--- config.mk ---
export PLATFORM = asap7
export DESIGN_NAME = multichannel_position_to_meter
export DESIGN_NICKNAME = d
export VERILOG_FILES = /design/src/rtl/multichannel_position_to_meter.sv
export SDC_FILE = /design/constraint.sdc
export NUM_CORES = 1
export LEC_CHECK = 0
export ABC_CLOCK_PERIOD_IN_PS = 665
export BUFFER_PORTS_ARGS = -buffer_cell BUFx2_ASAP7_75t_R
export CORE_MARGIN = 1
export CORE_UTILIZATION = 62
export CORNER = BC
export CTS_BUF_LIST = BUFx8_ASAP7_75t_R BUFx16f_ASAP7_75t_R
export DETAILED_ROUTE_END_ITERATION = 16
export PLACE_DENSITY = 0.84
export SETUP_SLACK_MARGIN = 20.0
export SLEW_MARGIN = 40
export SYNTH_ARGS = -nofsm -noshare
export SYNTH_HDL_FRONTEND = slang
export SYNTH_SLANG_ARGS = --single-unit
--- constraint.sdc ---
# times in ps, capacitances in fF
create_clock -name clk -period 665 [get_ports clk]
set_clock_uncertainty 5 [all_clocks]
set_input_delay 33.25 -clock clk [delete_from_list [all_inputs] [get_ports clk]]
set_output_delay 33.25 -clock clk [all_outputs]
set_load 0.5 [all_outputs]
--- src/rtl/multichannel_position_to_meter.sv ---
// ---------------------------------------------------------------------------
// multichannel_position_to_meter : N-channel position to bar/dot meter bitmap with peak hold and fall
// Rev 1.0
// ---------------------------------------------------------------------------
`default_nettype none

module multichannel_position_to_meter #(
   parameter  int WIDTH           = 32,
   parameter  int CHANNELS        = 2,
   parameter  int PEAK_HOLD_COUNT = 1000,
   parameter  int PEAK_FALL_DIV   = 4,
   localparam int CW              = (CHANNELS > 1) ? $clog2(CHANNELS) : 1,
   localparam int PW              = $clog2(WIDTH)
) (
   input  logic             reset,
   input  logic             clk,
   input  logic             i_valid,
   output logic             i_ready,
   input  logic [CW-1:0]    i_channel,
   input  logic [PW-1:0]    i_position,
   input  logic             i_dot_mode,
   input  logic             i_clear,
   output logic             o_valid,
   input  logic             o_ready,
   output logic [CW-1:0]    o_channel,
   output logic [WIDTH-1:0] o_meter,
   output logic [PW-1:0]    o_peak
);

   localparam int HW = (PEAK_HOLD_COUNT > 0) ? $clog2(PEAK_HOLD_COUNT + 1) : 1;
   localparam int FW = $clog2(PEAK_FALL_DIV + 1);

   localparam logic [PW-1:0] POS_MAX   = PW'(WIDTH - 1);
   localparam logic [HW-1:0] HOLD_INIT = HW'(PEAK_HOLD_COUNT);
   localparam logic [FW-1:0] FALL_LAST = FW'(PEAK_FALL_DIV - 1);

   typedef enum logic [1:0] {
      S_IDLE   = 2'd0,
      S_RENDER = 2'd1,
      S_OUTPUT = 2'd2
   } state_t;

   state_t state_q, state_d;

   logic [PW-1:0]    peak_q [CHANNELS];
   logic [HW-1:0]    hold_q [CHANNELS];
   logic [FW-1:0]    fall_q [CHANNELS];

   logic [PW-1:0]    pos_q;
   logic [PW-1:0]    k_q;
   logic             dot_q;
   logic [PW-1:0]    rpeak_q;
   logic [CW-1:0]    chan_q;
   logic [WIDTH-1:0] meter_q;
   logic             valid_q;

   logic             w_accept;
   logic             w_chan_ok;
   logic             w_take;
   logic [PW-1:0]    w_pos;
   logic [PW-1:0]    w_cur_peak;
   logic [HW-1:0]    w_cur_hold;
   logic [FW-1:0]    w_cur_fall;
   logic [PW-1:0]    w_upd_peak;
   logic [HW-1:0]    w_upd_hold;
   logic [FW-1:0]    w_upd_fall;
   logic [PW-1:0]    w_render_peak;
   logic             w_lit;

   assign w_accept  = i_valid && (state_q == S_IDLE);
   assign w_chan_ok = 32'(i_channel) < 32'(CHANNELS);
   assign w_take    = w_accept && w_chan_ok;
   assign w_pos     = (32'(i_position) > 32'(WIDTH - 1)) ? POS_MAX : i_position;

   always_comb begin
      w_cur_peak = '0;
      w_cur_hold = '0;
      w_cur_fall = '0;
      for (int c = 0; c < CHANNELS; c++) begin
         if (32'(i_channel) == 32'(c)) begin
            w_cur_peak = peak_q[c];
            w_cur_hold = hold_q[c];
            w_cur_fall = fall_q[c];
         end
      end
   end

   // Peak decay: hold countdown first, then one segment per PEAK_FALL_DIV samples.
   always_comb begin
      w_upd_peak = w_cur_peak;
      w_upd_hold = w_cur_hold;
      w_upd_fall = w_cur_fall;
      if (w_pos >= w_cur_peak) begin
         w_upd_peak = w_pos;
         w_upd_hold = HOLD_INIT;
         w_upd_fall = '0;
      end else if (w_cur_hold != '0) begin
         w_upd_hold = w_cur_hold - HW'(1);
      end else if (w_cur_fall == FALL_LAST) begin
         w_upd_peak = w_cur_peak - PW'(1);
         w_upd_fall = '0;
      end else begin
         w_upd_fall = w_cur_fall + FW'(1);
      end
   end

   assign w_render_peak = i_clear ? w_pos : w_upd_peak;

   always_ff @(posedge clk or posedge reset) begin
      if (reset) begin
         for (int c = 0; c < CHANNELS; c++) begin
            peak_q[c] <= '0;
            hold_q[c] <= '0;
            fall_q[c] <= '0;
         end
      end else if (i_clear) begin
         for (int c = 0; c < CHANNELS; c++) begin
            peak_q[c] <= '0;
            hold_q[c] <= '0;
            fall_q[c] <= '0;
         end
      end else if (w_take) begin
         for (int c = 0; c < CHANNELS; c++) begin
            if (32'(i_channel) == 32'(c)) begin
               peak_q[c] <= w_upd_peak;
               hold_q[c] <= w_upd_hold;
               fall_q[c] <= w_upd_fall;
            end
         end
      end
   end

   always_ff @(posedge clk or posedge reset) begin
      if (reset) begin
         state_q <= S_IDLE;
      end else begin
         state_q <= state_d;
      end
   end

   always_comb begin
      state_d = state_q;
      i_ready = 1'b0;
      case (state_q)
         S_IDLE: begin
            i_ready = 1'b1;
            if (w_take) begin
               state_d = S_RENDER;
            end
         end
         S_RENDER: begin
            if (k_q == POS_MAX) begin
               state_d = S_OUTPUT;
            end
         end
         S_OUTPUT: begin
            if (valid_q && o_ready) begin
               state_d = S_IDLE;
            end
         end
         default: state_d = S_IDLE;
      endcase
   end

   assign w_lit = (k_q == rpeak_q) | (dot_q ? (k_q == pos_q) : (k_q <= pos_q));

   always_ff @(posedge clk or posedge reset) begin
      if (reset) begin
         pos_q   <= '0;
         k_q     <= '0;
         dot_q   <= 1'b0;
         rpeak_q <= '0;
         chan_q  <= '0;
         meter_q <= '0;
         valid_q <= 1'b0;
      end else begin
         case (state_q)
            S_IDLE: begin
               if (w_take) begin
                  pos_q   <= w_pos;
                  dot_q   <= i_dot_mode;
                  chan_q  <= i_channel;
                  rpeak_q <= w_render_peak;
                  k_q     <= '0;
               end
            end
            S_RENDER: begin
               meter_q <= {w_lit, meter_q[WIDTH-1:1]};
               k_q     <= k_q + PW'(1);
            end
            S_OUTPUT: begin
               // First OUTPUT cycle raises valid; it then holds until the handshake.
               if (!valid_q) begin
                  valid_q <= 1'b1;
               end else if (o_ready) begin
                  valid_q <= 1'b0;
               end
            end
            default: valid_q <= 1'b0;
         endcase
      end
   end

   assign o_valid   = valid_q;
   assign o_channel = chan_q;
   assign o_meter   = meter_q;
   assign o_peak    = rpeak_q;

endmodule

`default_nettype wire

== After elaboration in Yosys (flattened, before gate mapping) ==
Cells that the tools add are included.
Word-level totals
  register bits after elaboration: 88
  input port bits: 12
  output and inout bits: 40
  word-level logic and storage cells: 79
Cells by class
  add/sub/neg operators: 4
  magnitude comparators: 2
  eq/ne operators: 10
  multiplexer cells: 35
  bitwise logic cells: 1
  reductions and logical operators: 13
Operators with widths (number)
  $mux W10: 7
  $mux W20: 2
  $mux W5: 8
  $mux W3: 6
  $mux W6: 2
  $eq A5 B5 Y1: 2
  $pmux W5 S2: 1
  $reduce_bool A10 Y1: 1
  $sub A10 B1 Y10 const B: 1
  $reduce_and A2 Y1: 4
  $mux W2: 3
  $ne A2 B2 Y1 const B: 3
  $pmux W2 S3: 1
  $reduce_bool A2 Y1: 3
  $add A5 B1 Y5 const B: 1
  $eq A5 B5 Y1 const B: 1
  $ge A5 B5 Y1: 1
  $le A5 B5 Y1: 1
  $sub A5 B1 Y5 const B: 1
  $mux W1: 4
  $add A3 B1 Y3 const B: 1
  $eq A3 B2 Y1 const B: 1
  $reduce_and A3 Y1: 1
  $eq A2 B1 Y1 const B: 1
  other kinds (7): 8

== Depth between registers and ports, before layout ==
Gate-level depths: netlist of run 1.
  depth after elaboration: 8
  mapped depth: 9
  mapped depth without buffers: 7

== Least setup slack after synthesis of run 1 ==
No wires, ideal clock.
  path kind: flip-flop to flip-flop
  start: register hold_q[0] (netlist bit)
  end: register rpeak_q[1], in the netlist o_peak[1]
  library setup time: 5.9 ps
  arrival time: 235.4 ps
  data required time: 654.1 ps
  path slack: 418.7 ps
  cell stages (with the launch flop): 8
  path through: DFFASRHQNx1 AND4x1 AO21x2 AND5x2 AND4x1 XNOR2x2 OR4x1 OA211x2
On the way
  word-level cells in the longest chain between the ends: 5
Ends and longest elaborated chain
  start, declared: line 46  | logic [HW-1:0] hold_q [CHANNELS];
  start signal, assigned by index: line 126  | hold_q[c] <= w_upd_hold;
  $mux W10: line 80  | if (32'(i_channel) == 32'(c)) begin
  $reduce_bool A10 Y1: line 97  | end else if (w_cur_hold != '0) begin
  $mux W5: line 97
  $mux W5: line 93  | if (w_pos >= w_cur_peak) begin
  $mux W5: line 107  | assign w_render_peak = i_clear ? w_pos : w_upd_peak;
  end signal, assigned: line 183  | rpeak_q <= w_render_peak;
  end, declared: line 52  | logic [PW-1:0] rpeak_q;
No other way between the ends.
A chain may end at the register's enable or synchronous reset.

== Final worst setup path of run 1 ==
  start: register state_q[0]
  end: register peak_q[7] (netlist bit)
On the way
  word-level cells in the longest chain between the ends: 4
Ends and longest elaborated chain
  start, declared: line 43  | state_t state_q, state_d;
  start signal, assigned: line 137  | state_q <= state_d;
  $logic_not A2 Y1: line 70  | assign w_accept = i_valid && (state_q == S_IDLE);
  $logic_and A1 B1 Y1: line 70
  $reduce_bool A2 Y1 (no source line)
  $reduce_and A2 Y1 (no source line)
  end signal, assigned by index: line 125  | peak_q[c] <= w_upd_peak;
  end, declared: line 45  | logic [PW-1:0] peak_q [CHANNELS];
No other way between the ends.

==> summary.md, run 1 <==
| Metric | Value |
|---|---|
| Status | completed |
| Largest net degree at the start of global routing | between 40 and 50 |
| Drt wl/cell | around 1.9 um |
| TritonCTS buffer count | 9 |
| Clock slew at reported path FFs | ~13 ps |
| Worst R2R Start | state_q[0]$_DFFE_PP0P_ |
| WP data arrival | ~370 ps |
| Post-synth ARST share | 100.0% |
| Final global-route overflow total | 0 |
| Wirelength, routed | 1.408 mm |
| Post-CTS Setup Inserts | 0 |
| Final antenna-violating net count | 0 |
| Setup WS pre-CTS | ~330 ps |
| CP endpoint kind | flop |
| First-pass GRT wire length | roughly 2.3 mm |
| H-tree levels | 3 |
| Tot GR Track Use | between 10% and 20% |
| Top cells by area, synth | DFFASRHQNx1 45%, OA21x2 6.9%, INVx1 4.8%, AO21x1 4.7%, AND2x2 4.3% |
| Ys Warns | 1 |
| Final WS setup | 327.2 ps |
| Avg Vias per Cell | roughly 7.3 |
| Dominant cell by count in the synthesized netlist | DFFASRHQNx1 |
| Crit Path Max Fanout | 35 |
| Die area | 166.9 um2 |
| F_max | 2960 MHz |
| GP Congestion | ~0.56 |
| Most frequent cells after synthesis | 88 x DFFASRHQNx1, 81 x INVx1, 50 x OA21x2 |
| Unrepaired setup endpoints after global routing | no |
| WP data required | around 700 ps |
| Die W | roughly 13 um |
| #FFs+latches synth | 88 |
| Die height | approximately 13 um |
| Final Cycle Share | around 50% |
| Ys flop type | DFFASRHQNx1 |
| I/O pins | 52 |
| Resized Gates After CTS | 0 |
| Setup tns final | 0 ps |
| CTS tree | done |
| Post-synth top area share | 45.12% |
| Via count | around 5300 |
| Root Buffer | BUFx8 |
| Worst-Margin Slew | ~180 ps |
| Initial DRT Pass Iterations | 4 |
| Final hold violation count | 0 |
| Maximum root-to-sink buffer count | 2 |
| Rel. slew slack | between 40% and 50% |
| Synthesized instance count | approximately 530 |
| Library cells used by synthesis | between 40 and 50 |
| Vias in the first global route | 4821 |
| Initial Util | 63.07% |
| PortBufs | 51 |
| Cell area power density | 9051 mW/mm2 |
| Post-synthesis sequential area ratio | a little under half |
| CTS Sinks | 88 |
| CP Launch Type | flop |
| Clock Latency Late Sink | between 40 and 50 ps |
| Max-cap violation count | 0 |
| Post-CTS Hold Fix Bufs | 0 |
| DRT iter0 DRCs | 220 |
| # diodes | 0 |
| Site row count | 40 |
| # setup viols final | 0 |
| Setup crit start | state_q[0]$_DFFE_PP0P_ |
| Leak | about 42 nW |
| WS Path Type | reg -> reg |
| Hold Crit Class | in -> async |
| DP HPWL | 1.022 mm |
| Fin crit period | approximately 340 ps |
| Area of the core | ~120 um2 |
| Final nets | 658 |
| Avg Inst Size Synth | approximately 0.14 um2 |
| Max-slew violation count | 0 |
| Area Overhead vs Synth | 13.00% |
| Syn Std Cell Area | roughly 74 um2 |
| DR DRC count | 0 |
| VDD IR max | between 5 and 6 mV |
| Share of layout cells above drive strength 1 | 30.57% |
| Yosys top cell by area | DFFASRHQNx1 |
[report_power, final]
group / total, W / internal (W) / switching, W
sequential: 0.000283 / 0.000246 / 0.0000366
clock: 0.000148 / 0.0000733 / 0.0000749
combinational: 0.000325 / 0.000183 / 0.000142
[state kept, by name, summed over array words and instances (netlist names)]
name	cells
o_meter	32
hold_q	20
peak_q	10
fall_q	6
k_q	5
o_peak	5
pos_q	5
state_q	2
dot_q	1
o_channel	1
o_valid	1
[metal layers]
metal | GRT usage (%) | wire [um] | vias to the layer above
M7 | 0 | 0 | -
M6 | 0 | 0 | 0
M5 | 3.429 | 44 | 0
M4 | 2.068 | 185 | 57
M3 | 20.97 | 703 | 432
M2 | 25.03 | 474 | 2880
M1 | - | - | 1964
[final cells by class]
type / instances / area (um2)
clock buffer: 10 / 1.750
clock inverter: 6 / 0.4957
fill: 577 / 33.68
inverter: 82 / 3.616
multi-input combinational: 325 / 34.34
sequential: 88 / 33.36
tap: 80 / 2.333
tie: 88 / 3.849
timing repair buffer: 52 / 3.805
[metrics by stage]
stage          total power [W]  util, %  cells  cell area [um2]  hold WS (ps)
6_report             0.0007561    71.27    731            83.54         8.635
2_1_floorplan        0.0005500        -    616            77.74         31.89
3_3_place_gp         0.0006061    69.35    715            81.30         33.13
4_1_cts              0.0007572    71.27    731            83.54         8.238
5_1_grt              0.0007817    71.27    731            83.54         6.322
3_5_place_dp         0.0006117    69.35    715            81.30         33.40
[path summary, 6_finish.rpt]
check	slack, ps	depth (start not counted)	endpoint
min reg2reg	34	1	hold_q[6]$_DFFE_PP0P_
max reg2reg	327	5	peak_q[7]$_DFFE_PP0P_
max	327	5	peak_q[7]$_DFFE_PP0P_
max in group asynchronous	533	3	hold_q[4]$_DFFE_PP0P_
min in group clk	9	2	pos_q[4]$_DFFE_PP0P_
min	9	2	o_meter[13]$_DFFE_PP0P_
[critical path: stages (launching register included)]
cell and delay, ps:
DFFASRHQNx1 112, AND3x1 84, NAND2x1 43, AND2x2 36, AO32x1 27, AO21x1 16
[cells by family after synthesis]
family | synth area share, %
buf+inv | 8.381
xor+xnor | 3.274
other cells | 0.05916
fa+ha+maj | 0.3550
compound gates | 24.12
simple gates | 18.69
flops | 45.12
[cells in the final DEF (no fill, tap or decap), drive strengths merged, types with 2 or more instances in the layout]
cell / instances
AND5: 3
XNOR2: 13
MAJ: 2
OA21: 50
AO21: 44
AND2: 36
INV: 88
AOI21: 14
XOR2: 2
BUF: 62
AO32: 20
OR2: 9
OR4: 7
AND4: 8
NAND3: 2
OAI22: 5
DFFASRHQN: 88
NOR2: 10
AND3: 21
NAND2: 11
AO221: 10
AO22: 2
OAI21: 7
OR3: 37
OA211: 4
TIEHI: 88
(Power assumes the default switching activity.)
==> run 2, diff against run 1 <==
- ABC_CLOCK_PERIOD_IN_PS: 665 -> 330
- CORE_UTILIZATION: 62 -> 60
- PLACE_DENSITY: 0.84 -> 0.82
- clock period: 665 -> 330 ps (I/O delays scaled with it)
==> run 2 against run 1 <==
Effect of this change: global-route usage is 0.051 points lower; sequential power rose by 98%; die area up 2.8%; final cell count is 1.1% higher; first-iteration DRC count fell by 60%; wire length shrank 0.85%; power rose by 100%; worst setup slack worse by 260 ps; largest power group unchanged; highest routed layer unchanged.
==> summary.md, run 2 (synthesized netlist as in run 1, its figures left out) <==
| Metric | Value |
|---|---|
| Area Overhead vs Synth | 14.06% |
| Via count | between 5000 and 6000 |
| Status | completed |
| Final hold violation count | 0 |
| Unrepaired setup endpoints after global routing | no |
| Worst R2R Start | hold_q[0]$_DFFE_PP0P_ |
| WP data arrival | roughly 290 ps |
| Avg Vias per Cell | about 7 |
| Tot GR Track Use | about a tenth |
| Setup WS pre-CTS | between 60 and 70 ps |
| # diodes | 0 |
| GP Congestion | approximately 0.57 |
| Rel. slew slack | around half |
| RR Endpoint | o_peak[1]$_DFFE_PP0P_ |
| Worst hold margin | approximately 0.23 ps |
| Vias in the first global route | 4907 |
| Area of the core | 119.6 um2 |
| Die W | about 13 um |
| Drt wl/cell | 1.889 um |
| CP endpoint kind | flop |
| First-pass GRT wire length | roughly 2.3 mm |
| F_max | ~3800 MHz |
| Die height | about 13 um |
| Setup crit start | hold_q[0]$_DFFE_PP0P_ |
| TritonCTS buffer count | 9 |
| Max reg flops | 32 |
| Hold Crit Class | in -> reg |
| Setup crit end | o_peak[1]$_DFFE_PP0P_ |
| Non-filler cells, final | roughly 740 |
| PortBufs | just over 50 |
| Final WS setup | between 60 and 70 ps |
| I/O pins | 52 |
| Final Instance Area | approximately 84 um2 |
| WL M3 | ~710 um |
| Share of layout cells above drive strength 1 | a little under a third |
| Wirelength, routed | between 1 and 1.5 mm |
| Clock slew at reported path FFs | around 14 ps |
| Clock Latency Late Sink | around 44 ps |
| Fillers | between 600 and 700 |
| DRT iter0 DRCs | between 80 and 90 |
| Placed Area | ~82 um2 |
| Final nets | between 600 and 700 |
| Fin crit period | 261.0 ps |
| Site row count | 40 |
| Largest net degree at the start of global routing | 50 |
| Crit Path Max Fanout | 10 |
| R2r worst-path depth | 7 |
| # setup viols final | 0 |
| Final global-route overflow total | 0 |
| Cell area power density | 18140 mW/mm2 |
| DR DRC count | 0 |
| Setup tns final | 0 ps |
| Leak | 42.40 nW |
| WL M4 | approximately 180 um |
| Die area | between 150 and 200 um2 |
| Final antenna-violating net count | 0 |
| DP HPWL | ~1 mm |
| WP data required | about 360 ps |
| DRT M2 WL | 464 um |
| VDD IR max | about 13 mV |
| Commonest cells after routing, fill and taps aside | 88 x DFFASRHQNx1, 88 x TIEHIx1, 80 x INVx1 |
| Max-slew violation count | 0 |
| Initial DRT Pass Iterations | 4 |
| R2R Setup Slk | roughly 69 ps |
| Maximum root-to-sink buffer count | 2 |
| Max-cap violation count | 0 |
| Initial Util | approximately 62% |
| Root Buffer | BUFx8 |
| Dpl cells | slightly above 700 |
| H-tree levels | 3 |
| WS Path Type | reg -> reg |
| Final Cycle Share | approximately four fifths |
| Worst-Margin Slew | 157.2 ps |
| CTS Sinks | 88 |
| CP Launch Type | flop |
| CTS tree | done |
run 2: worst min-delay path by stage:
stage	from	to	slack [ps]	cells after the start
after floorplan	i_position[2]	pos_q[2]$_DFFE_PP0P_	16	1
after global placement	hold_q[6]$_DFFE_PP0P_	hold_q[6]$_DFFE_PP0P_	35	1
after detailed placement	hold_q[7]$_DFFE_PP0P_	hold_q[7]$_DFFE_PP0P_	35	1
after CTS	i_position[1]	peak_q[6]$_DFFE_PP0P_	0.5	3
after global routing	i_position[1]	peak_q[1]$_DFFE_PP0P_	0.9	3
final	i_position[1]	peak_q[6]$_DFFE_PP0P_	0.2	3
run 2: where the power goes:
part / switching (W) / internal [W] / leakage, nW
logic: 0.000297 / 0.000370 / 30.5
registers: 0.0000643 / 0.000496 / 9.97
clock network: 0.000145 / 0.000157 / 1.92
total: 0.000507 / 0.00102 / 42.4
run 2: final cells by class:
class / count / area [um2] / share of cell area [%]
Inverter: 82 / 3.616 / 4.288
Timing Repair Buffer: 61 / 4.578 / 5.429
Clock buffer: 11 / 1.925 / 2.282
Tie cell: 88 / 3.849 / 4.564
Clock inverter: 4 / 0.3353 / 0.3976
Sequential cell: 88 / 33.36 / 39.56
Multi-Input combinational cell: 325 / 34.34 / 40.72
Tap cell: 80 / 2.333 / 2.766
run 2: routing by layer:
metal,vias up,part of all wire (%),global-route usage [%]
M1,1983,-,-
M2,2902,33,24.72
M3,395,51,20.96
M4,49,13,2.416
M5,0,3.2,3.205
M6,0,0,0
M7,-,0,0
run 2: what timing repair did:
| action | 4_1_cts | 5_1_grt |
|---|---|---|
| setup endpoints to repair | 0 | 0 |
| setup buffers | 0 | 0 |
| endpoints found under the hold margin | 8 | 0 |
| gates resized for setup | 0 | 0 |
| hold buffers | 5 | 0 |
run 2: critical path, stage by stage, from the launching register on:
cell and delay [ps]:
DFFASRHQNx1 54, AND4x1 26, AO21x2 18, AND5x2 39, AND4x1 31, XNOR2x2 28, OR4x1 26, OA211x2 27
run 2: through the flow:
stage               utilization, %  total power [W]
floorplan                        -         0.001108
global placement             68.34         0.001223
detailed placement           68.34         0.001235
CTS                          70.54         0.001535
global route                 70.54         0.001584
finish                       70.54         0.001530
==> run 3, diff against run 2 <==
- ABC_AREA: unset -> 1
- ABC_CLOCK_PERIOD_IN_PS: 330 -> 250
- clock period: 330 -> 250 ps (I/O delays scaled with it)
==> run 3 against run 2 <==
Effect of this change: maximum frequency grew 15%; combinational power grew 42%; clock-buffer cell count decreased by 2; area after synthesis increased by 0.65%; register-to-register slack got worse by 46 ps; sequential share of layout area down 1.6 points; worst hold slack better by 2.5 ps; flip-flop and latch count unchanged.
==> summary.md, run 3 <==
| Metric | Value |
|---|---|
| Worst hold margin | roughly 2.8 ps |
| Avg Vias per Cell | 6.501 |
| CP endpoint kind | flop |
| Ys Warns | 1 |
| WP data required | about 270 ps |
| Post-synth ARST share | between 90% and 100% |
| Final antenna-violating net count | 0 |
| Rel. slew slack | about two thirds |
| Sw Ratio | between 40% and 50% |
| Area of the core | ~120 um2 |
| Final hold violation count | 0 |
| Switching power | 0.0008519 W |
| Die height | roughly 13 um |
| Max reg flops | 32 |
| Reg power frac | a little over a third |
| Unrepaired setup endpoints after global routing | yes |
| Final Cycle Share | 90.69% |
| Fillers | between 600 and 700 |
| R2r worst-path depth | 10 |
| GP Congestion | about 0.53 |
| CTS tree | done |
| Final nets | 725 |
| Maximum root-to-sink buffer count | 2 |
| Worst R2R Start | peak_q[4]$_DFFE_PP0P_ |
| F_max | about 4400 MHz |
| Worst-path cell chain | NAND2x2 > OAI21x1 > NAND2x1 > OAI21x1 > OAI21x1 > NOR2x2 > BUFx6f > AOI21x1 > OAI21x1 > OAI21x1 |
| FF+latch area | 33.36 um2 |
| Syn Std Cell Area | 74.42 um2 |
| Avg Inst Size Synth | around 0.14 um2 |
| Commonest cells after routing, fill and taps aside | 88 x DFFASRHQNx1, 88 x TIEHIx1, 84 x INVx1 |
| Library cells used by synthesis | 31 |
| WS Path Type | reg -> reg |
| Dominant cell by count in the synthesized netlist | DFFASRHQNx1 |
| H-tree levels | 3 |
| Slowest stage cell, crit path | DFFASRHQNx1 |
| GRT M3 Usage | between 20% and 30% |
| WP data arrival | approximately 250 ps |
| Grt M2 use | approximately 22% |
| Die area | between 150 and 200 um2 |
| DP HPWL | about 1.0 mm |
| Share of layout cells above drive strength 1 | a little under a quarter |
| Fin crit period | 226.7 ps |
| Ys flop type | DFFASRHQNx1 |
| Yosys top cell by area | DFFASRHQNx1 |
| Clock Latency Late Sink | between 40 and 50 ps |
| Post-synthesis sequential area ratio | 44.83% |
| Status | completed |
| Hold Crit Class | in -> reg |
| Synthesized instance count | 546 |
| CP Launch Type | flop |
| Drt wl/cell | about 1.7 um |
| Cell area power density | roughly 23000 mW/mm2 |
| DRT M2 WL | about 500 um |
| First-pass GRT wire length | around 2.3 mm |
| #FFs+latches synth | roughly 90 |
| Vias in the first global route | 4783 |
| PortBufs | 51 |
| R2R Setup Slk | ~23 ps |
| WL M3 | ~730 um |
| Largest net degree at the start of global routing | between 60 and 70 |
| Combinational share of power | a little under half |
| M4 Resource Use GR | under 10% |
| Largest stage delay on the critical path | roughly 50 ps |
| Worst-Margin Slew | roughly 110 ps |
| Wirelength, routed | around 1.4 mm |
| CTS Sinks | ~90 |
| WL M4 | about 120 um |
| Root Buffer | BUFx8 |
| Top cells by area, synth | DFFASRHQNx1 45%, OAI21x1 9.7%, AO21x1 6.9%, NAND2x1 6.7%, NOR2x1 6.6% |
| Max-slew violation count | 0 |
| Initial DRT Pass Iterations | 3 |
| Hold Crit Start | i_clear |
| TritonCTS buffer count | 9 |
| I/O pins | 52 |
| Die W | around 13 um |
| Via count | between 5000 and 6000 |
| Most Frequent Cell on Critical Path | OAI21x1 |
| Crit Path Max Fanout | 6 |
| DR DRC count | 0 |
| Max-cap violation count | 0 |
| Tot GR Track Use | approximately a tenth |
| Proportion of power drawn by the clock network | about a fifth |
| Leak | between 40 and 50 nW |
| Total power | a little over 0.002 W |
| Most frequent cells after synthesis | 88 x DFFASRHQNx1, 85 x INVx1, 62 x OAI21x1 |
| Hold Path Depth | 3 |
| Setup tns final | 0 ps |
| Footprint of the multi-input gates | ~35 um2 |
| Hold Path End | hold_q[7]$_DFFE_PP0P_ |
| RR Endpoint | o_peak[1]$_DFFE_PP0P_ |
| Busiest grt layer | M2 |
| # setup viols final | 0 |
| Area Overhead vs Synth | 18.24% |
| VDD IR max | approximately 21 mV |
| # diodes | 0 |
| Post-synth top area share | between 40 and 50% |
| Clock slew at reported path FFs | 14 ps |
| Pint | 0.001184 W |
| DRT iter0 DRCs | between 70 and 80 |
| Final global-route overflow total | 0 |
| Initial Util | roughly 62% |
| Site row count | 40 |
[run 3: worst max path at each step]
stage,start,to,slack (ps),cells after the start
global placement,i_channel,fall_q[0]$_DFFE_PP0P_,9,11
detailed placement,i_channel,fall_q[3]$_DFFE_PP0P_,5,11
finish,peak_q[4]$_DFFE_PP0P_,o_peak[1]$_DFFE_PP0P_,23,10
floorplan,hold_q[1]$_DFFE_PP0P_,hold_q[12]$_DFFE_PP0P_,23,9
CTS,peak_q[3]$_DFFE_PP0P_,hold_q[3]$_DFFE_PP0P_,21,9
global route,peak_q[4]$_DFFE_PP0P_,peak_q[6]$_DFFE_PP0P_,19,10
[run 3: area by class of cell]
class	count	share of cell area [%]
clock buffers	9	1.790
clock inverters	6	0.5965
inverters	89	4.507
multi-input cells	346	39.82
flip-flops and latches	88	37.91
well taps	80	2.651
tie cells	88	4.374
repair buffers	91	8.351
[run 3: critical path, delay by kind of cell, from the launching register on]
kind / cells / cell delay [ps]
AO/OA/AOI/OAI: 6 / 88
buffers and inverters: 1 / 19
flip-flops: 1 / 50
AND/OR/NAND/NOR: 3 / 47
[run 3: power by group through the flow]
stage	logic, W	registers, W	clock network (W)
global route	0.000996	0.000717	0.000394
floorplan	0.000790	0.000703	0
detailed placement	0.000917	0.000719	0
finish	0.000948	0.000710	0.000378
CTS	0.000928	0.000710	0.000379
global placement	0.000905	0.000716	0
[run 3: per-stage QoR]
| stage | setup WS [ps] | std cells | util, % | cell area (um2) |
|---|---|---|---|---|
| floorplan | 23.20 | 633 | - | 78.22 |
| global placement | 8.615 | 758 | 70.02 | 83.72 |
| detailed placement | 4.686 | 758 | 70.02 | 83.72 |
| CTS | 20.66 | 785 | 72.62 | 86.82 |
| global route | 19.29 | 797 | 73.60 | 87.99 |
| finish | 23.28 | 797 | 73.60 | 87.99 |
[run 3: metal layers]
metal	up-vias	part of all wire, %
M1	1980	-
M2	2830	36
M3	321	53
M4	50	8.6
M5	0	2.5
M6	0	0
M7	-	0
[run 3: repair_timing]
action                                 4_1_cts  5_1_grt
gates resized for setup                      2        2
hold buffers                                11        0
setup buffers                                1       11
endpoints found under the hold margin       34        0
pin swaps                                    3        3
setup endpoints to repair                   20       22
gates cloned                                 0        1
[run 3: kinds of logic after synthesis]
| family | count (synthesis) | synth area share [%] |
|---|---|---|
| other cells | 1 | 0.05878 |
| buf+inv | 112 | 8.386 |
| flops | 88 | 44.83 |
| compound gates | 166 | 24.10 |
| xor+xnor | 10 | 2.155 |
| simple gates | 169 | 20.47 |
